File: src/rtl/dmem_arbiter_if.sv
`default_nettype none
// ============================================================================
//  Module      : dmem_arbiter_if
//  Description : Two-requester plus data-memory bus bundle for dmem_arbiter.
//  Revision    : 1.0 - initial release
// ============================================================================
interface dmem_arbiter_if #(
    parameter int AW = 8,
    parameter int DW = 8
);
    logic          req0;
    logic          we0;
    logic          lock0;
    logic [AW-1:0] addr0;
    logic [DW-1:0] wdata0;
    logic          gnt0;
    logic          rvalid0;
    logic [DW-1:0] rdata0;

    logic          req1;
    logic          we1;
    logic          lock1;
    logic [AW-1:0] addr1;
    logic [DW-1:0] wdata1;
    logic          gnt1;
    logic          rvalid1;
    logic [DW-1:0] rdata1;

    logic [AW-1:0] mem_address;
    logic [DW-1:0] mem_writeData;
    logic          mem_writeEnable;
    logic [DW-1:0] mem_readData;

    // Arbiter view: requests in, grants/read data out, drives the memory.
    modport slave (
        input  req0, we0, lock0, addr0, wdata0,
        output gnt0, rvalid0, rdata0,
        input  req1, we1, lock1, addr1, wdata1,
        output gnt1, rvalid1, rdata1,
        output mem_address, mem_writeData, mem_writeEnable,
        input  mem_readData
    );

    modport master (
        output req0, we0, lock0, addr0, wdata0,
        input  gnt0, rvalid0, rdata0,
        output req1, we1, lock1, addr1, wdata1,
        input  gnt1, rvalid1, rdata1,
        input  mem_address, mem_writeData, mem_writeEnable,
        output mem_readData
    );
endinterface
`default_nettype wire

File: src/rtl/dmem_arbiter.sv
`default_nettype none
// ============================================================================
//  Module      : dmem_arbiter
//  Description : Round-robin two-port arbiter with lock for a shared data memory.
//  Revision    : 1.0 - initial release
// ============================================================================
module dmem_arbiter #(
    parameter int AW = 8,
    parameter int DW = 8
) (
    input wire logic      clk,
    input wire logic      rst_n,
    dmem_arbiter_if.slave bus
);

    typedef enum logic [1:0] {
        LOCK_NONE = 2'd0,
        LOCK_P0   = 2'd1,
        LOCK_P1   = 2'd2
    } lock_t;

    lock_t         r_lock;
    lock_t         w_lock_nxt;
    logic          r_ptr;
    logic          w_ptr_nxt;
    logic          w_win0;
    logic          w_win1;

    logic          r_cmd_valid;
    logic          r_cmd_we;
    logic          r_cmd_port;
    logic [AW-1:0] r_cmd_addr;
    logic [DW-1:0] r_cmd_wdata;

    logic          r_rvalid0;
    logic          r_rvalid1;
    logic [DW-1:0] r_rdata0;
    logic [DW-1:0] r_rdata1;

    logic          w_rd_ret0;
    logic          w_rd_ret1;

    always_ff @(posedge clk) begin
        if (!rst_n) begin
            r_lock <= LOCK_NONE;
            r_ptr  <= 1'b0;
        end else begin
            r_lock <= w_lock_nxt;
            r_ptr  <= w_ptr_nxt;
        end
    end

    // Winner selection plus lock-owner / priority-pointer next state.
    always_comb begin
        w_win0     = 1'b0;
        w_win1     = 1'b0;
        w_lock_nxt = r_lock;
        w_ptr_nxt  = r_ptr;

        case (r_lock)
            LOCK_P0: w_win0 = bus.req0;
            LOCK_P1: w_win1 = bus.req1;
            default: begin
                if (bus.req0 && bus.req1) begin
                    w_win0 = ~r_ptr;
                    w_win1 = r_ptr;
                end else begin
                    w_win0 = bus.req0;
                    w_win1 = bus.req1;
                end
            end
        endcase

        if (!rst_n) begin
            w_win0 = 1'b0;
            w_win1 = 1'b0;
        end

        case (r_lock)
            LOCK_NONE: begin
                // The loser of this cycle gets priority next time.
                if (w_win0 || w_win1)
                    w_ptr_nxt = w_win0;
                if (w_win0 && bus.lock0)
                    w_lock_nxt = LOCK_P0;
                else if (w_win1 && bus.lock1)
                    w_lock_nxt = LOCK_P1;
            end
            LOCK_P0: begin
                if (!bus.lock0 && (w_win0 || !bus.req0))
                    w_lock_nxt = LOCK_NONE;
            end
            LOCK_P1: begin
                if (!bus.lock1 && (w_win1 || !bus.req1))
                    w_lock_nxt = LOCK_NONE;
            end
            default: w_lock_nxt = LOCK_NONE;
        endcase
    end

    assign w_rd_ret0 = r_cmd_valid && !r_cmd_we && !r_cmd_port;
    assign w_rd_ret1 = r_cmd_valid && !r_cmd_we &&  r_cmd_port;

    always_ff @(posedge clk) begin
        if (!rst_n) begin
            r_cmd_valid <= 1'b0;
            r_cmd_we    <= 1'b0;
            r_cmd_port  <= 1'b0;
            r_cmd_addr  <= '0;
            r_cmd_wdata <= '0;
            r_rvalid0   <= 1'b0;
            r_rvalid1   <= 1'b0;
            r_rdata0    <= '0;
            r_rdata1    <= '0;
        end else begin
            r_cmd_valid <= w_win0 | w_win1;
            // Address/data only reload on a grant so the memory bus holds when idle.
            if (w_win0 || w_win1) begin
                r_cmd_port  <= w_win1;
                r_cmd_we    <= w_win1 ? bus.we1    : bus.we0;
                r_cmd_addr  <= w_win1 ? bus.addr1  : bus.addr0;
                r_cmd_wdata <= w_win1 ? bus.wdata1 : bus.wdata0;
            end
            r_rvalid0 <= w_rd_ret0;
            r_rvalid1 <= w_rd_ret1;
            if (w_rd_ret0)
                r_rdata0 <= bus.mem_readData;
            if (w_rd_ret1)
                r_rdata1 <= bus.mem_readData;
        end
    end

    assign bus.gnt0    = w_win0;
    assign bus.gnt1    = w_win1;
    assign bus.rvalid0 = r_rvalid0;
    assign bus.rvalid1 = r_rvalid1;
    assign bus.rdata0  = r_rdata0;
    assign bus.rdata1  = r_rdata1;

    // Gating with rst_n drops a write still in flight when reset arrives.
    assign bus.mem_address     = r_cmd_addr;
    assign bus.mem_writeData   = r_cmd_wdata;
    assign bus.mem_writeEnable = r_cmd_valid & r_cmd_we & rst_n;

endmodule
`default_nettype wire

File: src/flat_wrapper.sv
// flat-port wrapper written by rule: the top's interface ports become plain ports
module dmem_arbiter_flat 
#(
    parameter int AW = 8,
    parameter int DW = 8
)
  (clk, rst_n, bus_req0, bus_we0, bus_lock0, bus_addr0, bus_wdata0, bus_gnt0, bus_rvalid0, bus_rdata0, bus_req1, bus_we1, bus_lock1, bus_addr1, bus_wdata1, bus_gnt1, bus_rvalid1, bus_rdata1, bus_mem_address, bus_mem_writeData, bus_mem_writeEnable, bus_mem_readData);
  dmem_arbiter_if #(.AW(AW), .DW(DW)) bus_i ();
  input wire logic clk;
  input wire logic rst_n;
  input wire logic [$bits(bus_i.req0)-1:0] bus_req0;
  input wire logic [$bits(bus_i.we0)-1:0] bus_we0;
  input wire logic [$bits(bus_i.lock0)-1:0] bus_lock0;
  input wire logic [$bits(bus_i.addr0)-1:0] bus_addr0;
  input wire logic [$bits(bus_i.wdata0)-1:0] bus_wdata0;
  output wire logic [$bits(bus_i.gnt0)-1:0] bus_gnt0;
  output wire logic [$bits(bus_i.rvalid0)-1:0] bus_rvalid0;
  output wire logic [$bits(bus_i.rdata0)-1:0] bus_rdata0;
  input wire logic [$bits(bus_i.req1)-1:0] bus_req1;
  input wire logic [$bits(bus_i.we1)-1:0] bus_we1;
  input wire logic [$bits(bus_i.lock1)-1:0] bus_lock1;
  input wire logic [$bits(bus_i.addr1)-1:0] bus_addr1;
  input wire logic [$bits(bus_i.wdata1)-1:0] bus_wdata1;
  output wire logic [$bits(bus_i.gnt1)-1:0] bus_gnt1;
  output wire logic [$bits(bus_i.rvalid1)-1:0] bus_rvalid1;
  output wire logic [$bits(bus_i.rdata1)-1:0] bus_rdata1;
  output wire logic [$bits(bus_i.mem_address)-1:0] bus_mem_address;
  output wire logic [$bits(bus_i.mem_writeData)-1:0] bus_mem_writeData;
  output wire logic [$bits(bus_i.mem_writeEnable)-1:0] bus_mem_writeEnable;
  input wire logic [$bits(bus_i.mem_readData)-1:0] bus_mem_readData;
  assign bus_i.req0 = bus_req0;
  assign bus_i.we0 = bus_we0;
  assign bus_i.lock0 = bus_lock0;
  assign bus_i.addr0 = bus_addr0;
  assign bus_i.wdata0 = bus_wdata0;
  assign bus_gnt0 = bus_i.gnt0;
  assign bus_rvalid0 = bus_i.rvalid0;
  assign bus_rdata0 = bus_i.rdata0;
  assign bus_i.req1 = bus_req1;
  assign bus_i.we1 = bus_we1;
  assign bus_i.lock1 = bus_lock1;
  assign bus_i.addr1 = bus_addr1;
  assign bus_i.wdata1 = bus_wdata1;
  assign bus_gnt1 = bus_i.gnt1;
  assign bus_rvalid1 = bus_i.rvalid1;
  assign bus_rdata1 = bus_i.rdata1;
  assign bus_mem_address = bus_i.mem_address;
  assign bus_mem_writeData = bus_i.mem_writeData;
  assign bus_mem_writeEnable = bus_i.mem_writeEnable;
  assign bus_i.mem_readData = bus_mem_readData;
  dmem_arbiter #(.AW(AW), .DW(DW)) u_core (.clk(clk), .rst_n(rst_n), .bus(bus_i));
endmodule
File: config.mk
export PLATFORM = asap7
export DESIGN_NAME = dmem_arbiter_flat
export DESIGN_NICKNAME = d
export VERILOG_FILES = /design/src/rtl/dmem_arbiter_if.sv /design/src/rtl/dmem_arbiter.sv /design/src/flat_wrapper.sv
export SDC_FILE = /design/constraint.sdc
export NUM_CORES = 1
export LEC_CHECK = 0
export BUFFER_PORTS_ARGS = -buffer_cell BUFx2_ASAP7_75t_R
export CORE_MARGIN = 1
export CORE_UTILIZATION = 45
export CORNER = BC
export CTS_CLUSTER_DIAMETER = 8
export DETAILED_ROUTE_END_ITERATION = 16
export GPL_TIMING_DRIVEN = 0
export PLACE_DENSITY = 0.88
export SETUP_SLACK_MARGIN = 5.0
export SLEW_MARGIN = 20
export SYNTH_ARGS = -nofsm -noshare
export SYNTH_HDL_FRONTEND = slang
export SYNTH_SLANG_ARGS = --single-unit
File: constraint.sdc
# times in ps, capacitances in fF
create_clock -name clk -period 185 [get_ports clk]
set_clock_uncertainty 15 [all_clocks]
set_input_delay 27.75 -clock clk [delete_from_list [all_inputs] [get_ports clk]]
set_output_delay 27.75 -clock clk [all_outputs]
set_load 10 [all_outputs]
Word level (Yosys, flattened, before mapping)

Index checks and enable logic that the tools add are counted.

Flip-flop bits (word level): 40
Input bits: 48

Eq/ne operators: 5
Muxes and demuxes: 14
Bitwise gates (word level): 4
Reductions and logical operators: 20

Operators with widths:

| operator                                       | number |
|---|---|
| 2-to-1 mux 8 bit                               | 2 |
| logical AND 1 bit                              | 8 |
| 2-to-1 mux 2 bit                               | 4 |
| zero test 1 bit                                | 6 |
| case mux 2 bit (3 select lines)                | 1 |
| 2-to-1 mux 1 bit                               | 5 |
| != test 2 x 1 -> 1 bit (second input constant) | 2 |
| case mux 1 bit (2 select lines)                | 2 |
| logical OR 1 bit                               | 3 |
| != test 3 x 1 -> 1 bit (second input constant) | 1 |
| AND reduction 3 bit                            | 1 |
| bitwise AND 1 bit                              | 2 |
| == test 2 x 1 -> 1 bit (second input constant) | 1 |
| == test 2 bit (second input constant)          | 1 |
| zero test 2 bit                                | 1 |
| AND reduction 2 bit                            | 1 |
| inverter 1 bit                                 | 1 |
| bitwise OR 1 bit                               | 1 |

Depth between registers and ports, before layout

Gate-level depths: netlist of the first run.

Depth in word-level cells: 8
Depth in mapped cells: 7

Worst setup path before layout of the first run

No wires, ideal clock.

Path type: reg2out
Start point: reg u_core.r_lock[1]
End point: out bus_gnt0
Data arrival time: 158.3 ps
Path slack: -16.0 ps
Cell stages (with the launch flop): 7
Cells stage by stage: DFFHQNx1 > BUFx6f > OA21x2 > BUFx3 > OAI21x1 > BUFx3 > INVx1

Word-level cells in the longest chain between the ends: 3

RTL lines:

| what                                                           | RTL line           | RTL |
|---|---|---|
| from (decl)                                                    | dmem_arbiter.sv:22 | `lock_t r_lock;` |
| from (signal assigned)                                         | dmem_arbiter.sv:48 | `r_lock <= w_lock_nxt;` |
| == test 2 bit / == test 2 x 1 -> 1 bit (equally long branches) | dmem_arbiter.sv:60 | `case (r_lock)` |
| case mux 1 bit (2 select lines) (*)                            | dmem_arbiter.sv:60 |  |
| 2-to-1 mux 1 bit (*)                                           | dmem_arbiter.sv:74 | `if (!rst_n) begin` |
| to (decl)                                                      | flat_wrapper.sv:16 | `output wire logic [$bits(bus_i.gnt0)-1:0] bus_gnt0;` |

Every way passes the cells marked *; elsewhere a longest branch is shown, timed or not.

Worst setup path in the final report of the first run

Same ends and word-level chain as after synthesis.

==> impl_metrics.env, run 1 <==
export IMPL_die_y_um=10.3
export IMPL_yosysUniqueCellTypes=26
export IMPL_drv_cap=0
export IMPL_gp_congestion=0.553
export IMPL_finalCriticalPeriod_ps=215
export IMPL_place_area_um2=39.2
export IMPL_numCtsBuffers=5
export IMPL_core_um2=66.9
export IMPL_hold_path_class="in2reg"
export IMPL_crit_path_start_kind="flop"
export IMPL_arrival_ps=172
export IMPL_critPathKind="reg2out"
export IMPL_timing_fmax_mhz=4660
export IMPL_postSynthCellCount=236
export IMPL_grt_max_degree=18
export IMPL_drive_gt1_share_pct=58.8
export IMPL_dp_hpwl_um=534
export IMPL_drv_slew=0
export IMPL_max_slew_margin_pct=82.2
export IMPL_cts_root_buf="BUFx2"
export IMPL_rsz0062_at_grt="yes"
export IMPL_ant_nets=0
export IMPL_grt_pass1_wl_mm=1.22
export IMPL_status="finished with violations"
export IMPL_hold_viol=0
export IMPL_worstMarginPinSlew_ps=57.1
export IMPL_die_area_um2=107
export IMPL_hold_path_depth=4
export IMPL_grt_pass1_vias=2734
export IMPL_die_w_um=10.3
export IMPL_wl_m2_um=261
export IMPL_start_util_pct=46.6
export IMPL_reg2reg_slack_ps=-16
export IMPL_synthesis_area_um2=31.2
export IMPL_ys_async_sr_fraction_pct=0
export IMPL_clock_sinks=40
export IMPL_violations="negative setup slack"
export IMPL_wire_per_inst_um=1.80
export IMPL_drt_initial_drc_count=59
export IMPL_grt_ovfl_total=0
export IMPL_drc=0
export IMPL_finalInstanceArea_um2=43.9
export IMPL_required_ps=142
export IMPL_cts_tree="built"
export IMPL_antenna_cells=0
export IMPL_wl_m4_um=66
export IMPL_syn_to_final_growth_pct=40.7
export IMPL_fin_ws_ps=-29.6
export IMPL_clk_pin_slew_ps=27
export IMPL_finalSetupViolCount=21
export IMPL_synth_nets=284
export IMPL_clock_latency_ps=39
export IMPL_ir_drop_mv=4.65
export IMPL_ys_flop_type="DFFHQNx1"
export IMPL_synth_warnings=1
export IMPL_cts_path_max_buffers=2
export IMPL_m3_length_um=382
export IMPL_grt_usage_pct=8.78
export IMPL_seq_area_frac_synth_pct=37.4
export IMPL_ios=85
export IMPL_powerDensity_nw_per_um2=22000
export IMPL_syn_avg_cell_area_um2=0.132
export IMPL_io_buffer_count=83
export IMPL_path_max_fanout=5
export IMPL_routed_wirelength_um=773
export IMPL_layout_nets=416
export IMPL_end_kind="primary output"
export IMPL_fin_util_pct=65.6
export IMPL_ys_ff_latch=40
export IMPL_viasPerCell=6.35
export IMPL_period_share_pct=116
export IMPL_via_count=2725
export IMPL_first_pass_iters=4
export IMPL_power_leakage_nw=28.1
export IMPL_cts_max_level=2
export IMPL_worstRegToRegCells=9
export IMPL_fp_row_count=30
## cell families (layout without fill, tap and decap cells)
kind of cell | count (synthesis) | after routing | share of synthesized area (%)
AO/OA/AOI/OAI | 62 | 62 | 29.5
buffers and inverters | 64 | 197 | 12.9
flip-flops | 40 | 40 | 37.4
AND/OR/NAND/NOR | 70 | 70 | 20.3
## critical path, stage by stage (launching register included)
cell,delay [ps]
DFFHQNx1,46
BUFx6f,17
OA31x2,22
OAI21x1,10
BUFx6f,16
INVx3,5
BUFx6f,15
## worst paths after layout
check	end	start
max reg2reg	u_core.bus.mem_writeData[6]$_SDFFE_PN0P_	u_core.r_lock[0]$_SDFFE_PN0P_
max	bus_gnt0	u_core.r_lock[1]$_SDFFE_PN0P_
min	u_core.r_lock[1]$_SDFFE_PN0P_	bus_lock1
min reg2reg	u_core.bus.rdata1[0]$_SDFFE_PN0P_	u_core.bus.rdata1[0]$_SDFFE_PN0P_
## state kept, by name, summed over array words and instances (netlist names)
| register | flops |
|---|---|
| u_core.r_cmd_port | 1 |
| u_core.bus.rdata1 | 8 |
| u_core.bus.mem_address | 8 |
| u_core.bus.rvalid1 | 1 |
| u_core.r_ptr | 1 |
| u_core.bus.rdata0 | 8 |
| u_core.bus.mem_writeData | 8 |
| u_core.r_cmd_valid | 1 |
| u_core.r_lock | 2 |
| u_core.r_cmd_we | 1 |
| u_core.bus.rvalid0 | 1 |
## layout make-up
class | instances | area, um2
tap | 60 | 1.75
buffer | 17 | 1.90
multi-input combinational | 132 | 15.5
sequential | 40 | 11.7
clock buffer | 7 | 0.671
inverter | 42 | 1.91
fill | 344 | 23.0
timing repair buffer | 130 | 10.4
clock inverter | 1 | 0.0729
## stage by stage
step | TNS (ps) | hold slack, ps | total power [mW] | setup WS (ps) | std cells
floorplan | -12.2 | 18.5 | 0.675 | -1.52 | 236
global placement | -120 | 32.8 | 0.749 | -23.1 | 379
detailed placement | -149 | 33.0 | 0.752 | -24.9 | 379
CTS | -237 | 0.324 | 0.962 | -32.6 | 423
global route | -310 | 0.439 | 0.991 | -35.4 | 429
finish | -199 | 0.462 | 0.968 | -29.6 | 429
## Yosys cell counts (2+ instances only)
cell type | number | area [um2]
NAND2x1 | 17 | 1.49
NOR2x1 | 4 | 0.350
OA211x2 | 34 | 3.97
NAND3x1 | 2 | 0.321
BUFx6f | 4 | 0.583
BUFx2 | 12 | 0.875
DFFHQNx1 | 40 | 11.7
AND3x1 | 38 | 3.32
INVx1 | 41 | 1.79
OR3x1 | 2 | 0.175
BUFx3 | 5 | 0.437
OA21x2 | 4 | 0.408
AO21x1 | 2 | 0.175
AND2x2 | 4 | 0.350
AO211x2 | 16 | 3.73
## repair_timing
action | 4_1_cts | 5_1_grt
setup endpoints to repair | 22 | 22
resized for setup | 20 | 5
pin swaps | 17 | 2
hold buffers | 27 | 1
endpoints found under the hold margin | 34 | 1
gates cloned | 0 | 1
setup buffers | 14 | 6
## report_power, final
part	internal, mW	total [mW]	switching [mW]
logic	0.161	0.384	0.223
clock network	0.0829	0.191	0.108
registers	0.376	0.393	0.0171
## cell usage in the layout, fill, tap and decap left out
| cell type | n |
|---|---|
| BUFx2 | 122 |
| DFFHQNx1 | 40 |
| INVx1 | 39 |
| AND3x1 | 38 |
| OA211x2 | 34 |
| BUFx3 | 17 |
| NAND2x1 | 17 |
| AO211x2 | 16 |
| BUFx6f | 11 |
| AND2x2 | 4 |
| OA21x2 | 4 |
| NOR2x1 | 4 |
| INVx3 | 3 |
| BUFx12f | 3 |
| NAND3x1 | 2 |
| OR3x1 | 2 |
| AO21x1 | 2 |
| AOI21x1 | 1 |
| AOI22x1 | 1 |
| OA31x2 | 1 |
| OAI21x1 | 1 |
| INVx2 | 1 |
| AOI211x1 | 1 |
| AND4x1 | 1 |
| OR4x1 | 1 |
| AO221x1 | 1 |
| AND5x1 | 1 |
| BUFx12 | 1 |
## routing by layer
metal | share of wire [%] | up-vias | global-route usage (%)
M7 | 0 | - | 0
M6 | 0 | 0 | 0
M5 | 8.0 | 0 | 5.33
M4 | 8.5 | 67 | 2.10
M3 | 49 | 207 | 18.0
M2 | 34 | 1378 | 17.2
M1 | - | 1073 | -
No activity file was read; power rests on OpenSTA's default activity.
==> run 2, diff against run 1 <==
--- a/config.mk
+++ b/config.mk
@@ -12,6 +12,7 @@
 export CTS_CLUSTER_DIAMETER = 8
 export DETAILED_ROUTE_END_ITERATION = 16
 export GPL_TIMING_DRIVEN = 0
+export MAX_ROUTING_LAYER = M5
 export PLACE_DENSITY = 0.88
 export SETUP_SLACK_MARGIN = 5.0
 export SLEW_MARGIN = 20
==> impl_metrics.env, run 2 (same netlist as run 1, synthesis figures left out) <==
export IMPL_grt_ovfl_total=0
export IMPL_die_y_um=10.3
export IMPL_status="finished with violations"
export IMPL_drv_cap=0
export IMPL_arrival_ps=172
export IMPL_hold_slack_ps=0.335
export IMPL_cts_root_buf="BUFx2"
export IMPL_grt_usage_pct=11.4
export IMPL_viasPerCell=6.37
export IMPL_max_slew_margin_pct=81.9
export IMPL_clk_pin_slew_ps=27
export IMPL_crit_top_cell="BUFx12f"
export IMPL_cts_tree="built"
export IMPL_dp_cells=379
export IMPL_die_area_um2=107
export IMPL_drc=0
export IMPL_dp_hpwl_um=534
export IMPL_layout_nets=416
export IMPL_worst_path_buf_inv=4
export IMPL_drt_initial_drc_count=35
export IMPL_io_buffer_count=83
export IMPL_layout_common_cells="122 x BUFx2, 40 x DFFHQNx1, 39 x INVx1, 38 x AND3x1, 34 x OA211x2"
export IMPL_grt_pass1_wl_mm=1.22
export IMPL_critPathKind="reg2out"
export IMPL_ir_drop_mv=4.67
export IMPL_rsz0062_at_grt="yes"
export IMPL_cp_slowest_cell="DFFHQNx1"
export IMPL_clkPwrFrac_pct=19.8
export IMPL_hold_viol=0
export IMPL_clock_latency_ps=39
export IMPL_fin_ws_ps=-29.9
export IMPL_internal_power_mw=0.621
export IMPL_routed_wirelength_um=776
export IMPL_timing_fmax_mhz=4650
export IMPL_numCtsBuffers=5
export IMPL_finalCriticalPeriod_ps=215
export IMPL_first_pass_iters=4
export IMPL_p_comb_share_pct=39.6
export IMPL_cp_top_family="buffers and inverters"
export IMPL_grt_max_degree=18
export IMPL_core_um2=66.9
export IMPL_fill_cells=344
export IMPL_cts_max_level=2
export IMPL_path_max_fanout=3
export IMPL_max_stage_delay_ps=44
export IMPL_cts_path_max_buffers=2
export IMPL_start_util_pct=46.6
export IMPL_fin_cells=429
export IMPL_fp_row_count=30
export IMPL_finalSetupViolCount=21
export IMPL_switchingPower_mw=0.349
export IMPL_ant_nets=0
export IMPL_switching_share_pct=36.0
export IMPL_cp_cell_sequence="BUFx3, AND3x1, AOI22x1, INVx3, BUFx12f, BUFx12f"
export IMPL_worstMarginPinSlew_ps=57.8
export IMPL_reg2reg_slack_ps=-17
export IMPL_period_share_pct=116
export IMPL_layout_commonest_cell="BUFx2"
export IMPL_die_w_um=10.3
export IMPL_syn_to_final_growth_pct=40.7
export IMPL_antenna_cells=0
export IMPL_pwr_share_seq_pct=40.6
export IMPL_hold_path_class="in2reg"
export IMPL_drive_gt1_share_pct=58.8
export IMPL_power_leakage_nw=28.1
export IMPL_required_ps=142
export IMPL_drv_slew=0
export IMPL_crit_path_start_kind="flop"
export IMPL_wire_per_inst_um=1.81
export IMPL_via_count=2731
export IMPL_clock_sinks=40
export IMPL_violations="negative setup slack"
export IMPL_powerDensity_nw_per_um2=22100
export IMPL_grt_pass1_vias=2715
export IMPL_ios=85
export IMPL_end_kind="primary output"
export IMPL_gp_congestion=0.574
[run 2: cell counts in the layout (fill, tap and decap cells not counted)]
Identical to the previous run, type by type.
[run 2: layout make-up]
class,instances,area (um2),area share [%]
Multi-Input combinational cell,132,15.5,35.3
Sequential cell,40,11.7,26.6
Timing Repair Buffer,130,10.4,23.8
Inverter,42,1.91,4.35
Buffer,17,1.90,4.31
Tap cell,60,1.75,3.98
Clock buffer,7,0.671,1.53
Clock inverter,1,0.0729,0.166
[run 2: routing by layer]
| metal | track usage, % | vias to the layer above | routed length (um) |
|---|---|---|---|
| M6 | - | 0 | 0 |
| M7 | - | - | 0 |
| M5 | 4.87 | 0 | 57 |
| M4 | 2.02 | 73 | 62 |
| M1 | - | 1073 | - |
| M3 | 18.4 | 203 | 393 |
| M2 | 17.2 | 1382 | 263 |
[run 2: per-stage QoR]
stage          TNS, ps  setup WS [ps]  utilization (%)  power (mW)  cell area (um2)
2_1_floorplan    -12.2          -1.52                -       0.675             31.4
3_3_place_gp      -121          -23.2             58.5       0.749             39.2
3_5_place_dp      -150          -24.9             58.5       0.752             39.2
4_1_cts           -239          -32.7             64.8       0.962             43.3
5_1_grt           -310          -35.4             65.6       0.990             43.9
6_report          -215          -29.9             65.6       0.969             43.9
[run 2: final timing paths]
check / start / endpoint / depth (start not counted)
max: u_core.r_lock[0]$_SDFFE_PN0P_ / bus_gnt1 / 6
min: bus_lock1 / u_core.r_lock[1]$_SDFFE_PN0P_ / 4
max reg2reg: u_core.r_lock[0]$_SDFFE_PN0P_ / u_core.bus.mem_writeData[6]$_SDFFE_PN0P_ / 9
min reg2reg: u_core.bus.rdata1[0]$_SDFFE_PN0P_ / u_core.bus.rdata1[0]$_SDFFE_PN0P_ / 2
[run 2: what timing repair did]
item                                    in CTS  in global routing
pin swaps                                   17                  2
setup buffers                               14                  6
hold endpoints to repair                    34                  1
gates resized for setup                     20                  5
cloned                                       0                  1
hold buffers                                27                  1
endpoints found under the setup margin      22                 22
[run 2: power groups by stage]
stage                     Sequential, mW  Clock (mW)  Combinational (mW)
after floorplan                    0.405           0               0.271
after global placement             0.406           0               0.343
after detailed placement           0.406           0               0.345
after CTS                          0.393       0.192               0.377
after global routing               0.395       0.200               0.395
final                              0.393       0.192               0.384
[run 2: tightest hold or removal path, stage by stage]
cell,delay (ps)
BUFx2,10
BUFx2,14
AOI211x1,8
NOR2x1,8
